===== src/rtl/fsmc_ctrl_pkg.sv =====
// Shared definitions for the FSMC control register bank: channel mode encoding
// and the register map offsets that sit above the per-channel shadow words.
package fsmc_ctrl_pkg;

    typedef enum logic {
        MODE_LEVEL = 1'b0,
        MODE_PULSE = 1'b1
    } chan_mode_t;

    function automatic int addr_mode(input int num_ch);
        return num_ch;
    endfunction

    function automatic int addr_commit(input int num_ch);
        return num_ch + 1;
    endfunction

endpackage


===== src/rtl/fsmc_pulse_chan.sv =====
// One control channel: active word plus a down-counter that clears the word
// PULSE_LEN cycles after a load when the channel is in pulse mode.
module fsmc_pulse_chan
    import fsmc_ctrl_pkg::*;
#(
    parameter int DW        = 16,
    parameter int PULSE_LEN = 8
) (
    input  logic          clk,
    input  logic          rst,
    input  logic          load,
    input  logic [DW-1:0] value,
    input  chan_mode_t    mode,
    output logic [DW-1:0] active,
    output logic          busy
);

    localparam int            CW    = $clog2(PULSE_LEN + 1);
    localparam logic [CW-1:0] LEN_C = CW'(PULSE_LEN);

    logic [DW-1:0] act_d, act_q;
    logic [CW-1:0] cnt_d, cnt_q;

    // A load always wins over the running count, so a new commit restarts the
    // pulse and a level load stops any pulse in progress.
    always_comb begin
        act_d = act_q;
        cnt_d = cnt_q;
        if (load) begin
            act_d = value;
            cnt_d = (mode == MODE_PULSE) ? LEN_C : '0;
        end else if (cnt_q != '0) begin
            cnt_d = cnt_q - 1'b1;
            if (cnt_q == CW'(1)) begin
                act_d = '0;
            end
        end
    end

    always_ff @(posedge clk) begin
        if (!rst) begin
            act_q <= '0;
            cnt_q <= '0;
        end else begin
            act_q <= act_d;
            cnt_q <= cnt_d;
        end
    end

    assign active = act_q;
    assign busy   = (cnt_q != '0);

endmodule


===== src/rtl/fsmc_ctrl_regbank.sv =====
// FSMC-side control register bank: shadow words and MODE written over the bus,
// transferred atomically to the channel outputs on a commit.
module fsmc_ctrl_regbank
    import fsmc_ctrl_pkg::*;
#(
    parameter int NUM_CH    = 4,
    parameter int DW        = 16,
    parameter int AW        = 3,
    parameter int PULSE_LEN = 8
) (
    input  logic                 clk,
    input  logic                 rst,
    input  logic                 wr_en,
    input  logic [AW-1:0]        wr_addr,
    input  logic [DW-1:0]        wr_data,
    input  logic                 rd_en,
    input  logic [AW-1:0]        rd_addr,
    output logic [DW-1:0]        rd_data,
    output logic                 rd_valid,
    input  logic                 commit_i,
    output logic [NUM_CH*DW-1:0] ctrl_out,
    output logic                 ctrl_upd,
    output logic [NUM_CH-1:0]    pulse_busy,
    output logic                 addr_err
);

    localparam logic [AW-1:0] A_MODE   = AW'(addr_mode(NUM_CH));
    localparam logic [AW-1:0] A_COMMIT = AW'(addr_commit(NUM_CH));
    localparam int            N_MAPPED = NUM_CH + 2;

    logic [DW-1:0]     shadow_d [NUM_CH];
    logic [DW-1:0]     shadow_q [NUM_CH];
    logic [NUM_CH-1:0] mode_sh_d, mode_sh_q;
    logic [DW-1:0]     rd_data_d, rd_data_q;
    logic              rd_valid_d, rd_valid_q;
    logic              ctrl_upd_d, ctrl_upd_q;
    logic              addr_err_d, addr_err_q;

    logic wr_bad, rd_bad, commit;

    assign wr_bad = !(32'(wr_addr) < 32'(N_MAPPED));
    assign rd_bad = !(32'(rd_addr) < 32'(N_MAPPED));
    assign commit = commit_i | (wr_en & (wr_addr == A_COMMIT));

    // Channels load from shadow_q, so a write in the commit cycle only reaches
    // the shadow after the commit has taken the old contents.
    always_comb begin
        shadow_d  = shadow_q;
        mode_sh_d = mode_sh_q;
        if (wr_en) begin
            for (int i = 0; i < NUM_CH; i++) begin
                if (wr_addr == AW'(i)) begin
                    shadow_d[i] = wr_data;
                end
            end
            if (wr_addr == A_MODE) begin
                mode_sh_d = wr_data[NUM_CH-1:0];
            end
        end
    end

    always_comb begin
        rd_data_d  = rd_data_q;
        rd_valid_d = rd_en;
        if (rd_en) begin
            rd_data_d = '0;
            for (int i = 0; i < NUM_CH; i++) begin
                if (rd_addr == AW'(i)) begin
                    rd_data_d = shadow_q[i];
                end
            end
            if (rd_addr == A_MODE) begin
                rd_data_d = DW'(mode_sh_q);
            end
        end
        ctrl_upd_d = commit;
        addr_err_d = (wr_en & wr_bad) | (rd_en & rd_bad);
    end

    always_ff @(posedge clk) begin
        if (!rst) begin
            shadow_q   <= '{default: '0};
            mode_sh_q  <= '0;
            rd_data_q  <= '0;
            rd_valid_q <= 1'b0;
            ctrl_upd_q <= 1'b0;
            addr_err_q <= 1'b0;
        end else begin
            shadow_q   <= shadow_d;
            mode_sh_q  <= mode_sh_d;
            rd_data_q  <= rd_data_d;
            rd_valid_q <= rd_valid_d;
            ctrl_upd_q <= ctrl_upd_d;
            addr_err_q <= addr_err_d;
        end
    end

    for (genvar g = 0; g < NUM_CH; g++) begin : g_ch
        fsmc_pulse_chan #(
            .DW        (DW),
            .PULSE_LEN (PULSE_LEN)
        ) u_chan (
            .clk    (clk),
            .rst    (rst),
            .load   (commit),
            .value  (shadow_q[g]),
            .mode   (chan_mode_t'(mode_sh_q[g])),
            .active (ctrl_out[g*DW +: DW]),
            .busy   (pulse_busy[g])
        );
    end

    assign rd_data  = rd_data_q;
    assign rd_valid = rd_valid_q;
    assign ctrl_upd = ctrl_upd_q;
    assign addr_err = addr_err_q;

endmodule


===== config.mk =====
export PLATFORM = ihp-sg13g2
export DESIGN_NAME = fsmc_ctrl_regbank
export DESIGN_NICKNAME = d
export VERILOG_FILES = /design/src/rtl/fsmc_ctrl_pkg.sv /design/src/rtl/fsmc_pulse_chan.sv /design/src/rtl/fsmc_ctrl_regbank.sv
export SDC_FILE = /design/constraint.sdc
export NUM_CORES = 1
export LEC_CHECK = 0
export BUFFER_PORTS_ARGS = -buffer_cell sg13g2_buf_2
export CAP_MARGIN = 10
export CORE_MARGIN = 20
export CORE_UTILIZATION = 44
export DETAILED_ROUTE_END_ITERATION = 7
export GPL_TIMING_DRIVEN = 0
export HOLD_SLACK_MARGIN = 0.1
export PLACE_DENSITY = 0.75
export SYNTH_ARGS = -nofsm -noshare
export SYNTH_HDL_FRONTEND = slang
export SYNTH_SLANG_ARGS = --single-unit

===== constraint.sdc =====
create_clock -name clk -period 0.9 [get_ports clk]
set_input_delay 0.045 -clock clk [delete_from_list [all_inputs] [get_ports clk]]
set_output_delay 0.045 -clock clk [all_outputs]
set_load 0.05 [all_outputs]

==> impl_metrics.env <==
export IMPL_final_common_cell="tiehi"
export IMPL_r2r_cells=8
export IMPL_max_slew_margin_rel_pct=89.42
export IMPL_drt_wl_total_um=34570
export IMPL_power_density_nw_per_um2=984.0
export IMPL_fp_dieH_um=220.0
export IMPL_track_usage_pct=9.589
export IMPL_placementRows=46
export IMPL_period_share_pct=114.7
export IMPL_drive_gt1_share_pct=21.08
export IMPL_fin_util_pct=62.30
export IMPL_clock_latency_ns=0.38
export IMPL_vias=6836
export IMPL_placed_cells=1090
export IMPL_initial_core_util_pct=45.69
export IMPL_final_hold_viol_count=2
export IMPL_start_kind="register"
export IMPL_drv_fanout=1
export IMPL_antenna_found_initial=0
export IMPL_drtIter0Drc=379
export IMPL_first_pass_iters=4
export IMPL_syn_inst=769
export IMPL_fin_ws_ns=-0.1321
export IMPL_cp_cell_sequence="nor3_2, buf_1, nand2b_1, buf_2, buf_8"
export IMPL_ctsHoldBuffers=26
export IMPL_fmax_mhz=968.9
export IMPL_grt_pass1_wl_um=51020
export IMPL_final_cells=1205
export IMPL_skew_ns=0.01088
export IMPL_grt_start_max_net_pins=17
export IMPL_place_area_um2=16790
export IMPL_wl_metal3_um=15630
export IMPL_vdd_ir_drop_worst_mv=25.08
export IMPL_cp_max_fo=4
export IMPL_crit_type="reg -> out"
export IMPL_critPathRequiredTime_ns=0.85
export IMPL_nets=1227
export IMPL_setup_viol=32
export IMPL_io_pins=114
export IMPL_ctsRootBufferMaster="buf_8"
export IMPL_final_cell_mix="167 x tiehi, 155 x dfrbpq_1, 133 x buf_2, 113 x o21ai_1, 84 x inv_1"
export IMPL_stdcell_area_um2=19450
export IMPL_overflow=0
export IMPL_clk_pin_slew_ns=0.02
export IMPL_maxCapViolCount=0
export IMPL_io_buffer_count=108
export IMPL_via_per_inst=5.673
export IMPL_end_kind="output port"
export IMPL_leakage_nw=877.5
export IMPL_hold_path_class="in -> reg"
export IMPL_status="finished, violations left"
export IMPL_tapCellCount=0
export IMPL_rsz0062_at_grt="true"
export IMPL_synth_cell_types=33
export IMPL_slowest_stage="dfrbpq_2"
export IMPL_cts_tree="done"
export IMPL_routabilityCongestion=0.5053
export IMPL_syn_area_per_cell_um2=18.55
export IMPL_violations="hold timing, fanout limit, setup timing"
export IMPL_dieArea_um2=48410
export IMPL_core_um2=31210
export IMPL_syn_to_final_growth_pct=36.36
export IMPL_dpl_hpwl_um=26390
export IMPL_wl_metal4_um=2175
export IMPL_antenna_cells=0
export IMPL_metal2_length_um=16750
export IMPL_whs_ns=-0.06144
export IMPL_htreeDepth=5
export IMPL_synth_area_um2=14260
export IMPL_die_w_um=220.0
export IMPL_synth_seq_cells=167
export IMPL_drc=0
export IMPL_worstSetupPathDepth=5
export IMPL_final_antenna_net_count=0
export IMPL_cp_slowest_stage_delay_ns=0.20
export IMPL_fin_crit_ns=1.032
export IMPL_arrival_ns=0.99
export IMPL_cts_made_buffers=49
export IMPL_slew_violations=0
export IMPL_critPathBufInv=3
export IMPL_worstMarginPinSlew_ns=0.2653
export IMPL_wl_per_cell_um=28.69
export IMPL_yosysSeqAreaShare_pct=57.37
export IMPL_clock_path_buffers=3
export IMPL_yosys_warnings=1
export IMPL_critPathTopFamily="buffers and inverters"
export IMPL_hold_depth=3
export IMPL_cts_sinks=167
export IMPL_grt_pass1_vias=6931
==> final timing paths <==
check,startpoint,to,slack [ns]
worst max register to register,g_ch[1].u_chan.cnt_q[0],g_ch[1].u_chan.active[12],-0.09
worst min register to register,g_ch[2].u_chan.cnt_q[0],g_ch[2].u_chan.cnt_q[0],0.28
worst max-delay path,g_ch[1].u_chan.cnt_q[1],pulse_busy[1],-0.13
worst min-delay path,commit_i,ctrl_upd,-0.06
==> state kept, by name, indices dropped and copies added (netlist names) <==
register,cells
shadow_q,64
g_ch.u_chan.active,64
addr_err,1
g_ch.u_chan.cnt_q,16
rd_data,16
mode_sh_q,4
rd_valid,1
ctrl_upd,1
==> metal layers <==
metal | global-route usage [%] | part of all wire [%]
Metal3 | 15.43 | 45
Metal5 | 0 | 0.049
Metal4 | 0.5035 | 6.3
Metal2 | 23.34 | 48
==> synthesized netlist by cell type <==
| cell type | instances | share of area, % |
|---|---|---|
| mux2_1 | 47 | 6.0 |
| and2_1 | 38 | 2.4 |
| nor3_1 | 5 | 0.32 |
| inv_2 | 1 | 0.051 |
| dfrbpq_1 | 167 | 57 |
| buf_16 | 4 | 1.3 |
| buf_8 | 4 | 0.66 |
| buf_4 | 13 | 1.3 |
| or4_1 | 1 | 0.10 |
| nand3b_1 | 14 | 1.2 |
| nand2_1 | 42 | 2.1 |
| mux4_1 | 7 | 1.9 |
| nor2b_2 | 2 | 0.18 |
| buf_1 | 29 | 1.5 |
| or2_1 | 1 | 0.064 |
| a22oi_1 | 14 | 1.1 |
| nand3_1 | 73 | 4.6 |
| buf_2 | 13 | 0.83 |
| inv_1 | 78 | 3.0 |
| a21o_1 | 1 | 0.089 |
| nor2_2 | 3 | 0.23 |
| nor2_1 | 14 | 0.71 |
| a221oi_1 | 4 | 0.41 |
| and4_1 | 1 | 0.10 |
| tiehi | 1 | 0.051 |
| o21ai_1 | 113 | 7.2 |
| nand2b_1 | 2 | 0.13 |
| nor2b_1 | 16 | 1.0 |
| nor3_2 | 3 | 0.34 |
| nand2_2 | 1 | 0.076 |
| and2_2 | 1 | 0.076 |
| a21oi_1 | 55 | 3.5 |
| a21oi_2 | 1 | 0.10 |
==> logic make-up (layout without fill, tap and decap cells) <==
kind of cell / Yosys count / in the layout / synth area share, %
AND/OR/NAND/NOR: 217 / 217 / 13.79
multiplexers: 54 / 54 / 7.850
other: 1 / 167 / 0.05089
AO/OA/AOI/OAI: 188 / 188 / 12.35
flip-flops: 167 / 167 / 57.37
buffers and inverters: 142 / 412 / 8.588
==> power by group <==
| group | switching (mW) | internal, mW |
|---|---|---|
| sequential | 0.0549 | 10.2 |
| clock | 2.44 | 5.29 |
| combinational | 0.655 | 0.482 |
| total | 3.15 | 16.0 |
==> area by class of cell <==
type                            instances  area (um2)
Buffer                                 61       809.2
Clock inverter                          7       38.10
Fill cell                            1564       11770
Sequential cell                       167        8203
Multi-Input combinational cell        459        4893
Timing Repair Buffer                  216        2353
Clock buffer                           49        1504
Tie cell                              167        1212
Inverter                               79       433.6
==> stage by stage <==
stage          setup TNS (ns)  power, mW  setup slack (ns)
2_1_floorplan               0      10.95           0.06366
3_3_place_gp           -9.969      11.20           -0.1923
3_5_place_dp           -51.72      11.28           -0.6286
4_1_cts                -1.211      19.15          -0.09446
5_1_grt                -4.548      19.64           -0.2108
6_report               -1.382      19.14           -0.1321
==> worst register-to-register path: cells and delay by family, from the launching register on <==
family	cells	stage delay, ns
buffers and inverters	5	0.39
AND/OR/NAND/NOR	2	0.19
AO/OA/AOI/OAI	1	0.09
flip-flops	1	0.19
==> repair_timing <==
item / in CTS / in global routing
resized for setup: 61 / 17
setup buffers: 32 / 13
pin swaps: 16 / 11
setup endpoints to repair: 68 / 98
hold endpoints to repair: 107 / 16
Note: power is estimated with default switching activity, not from simulation.
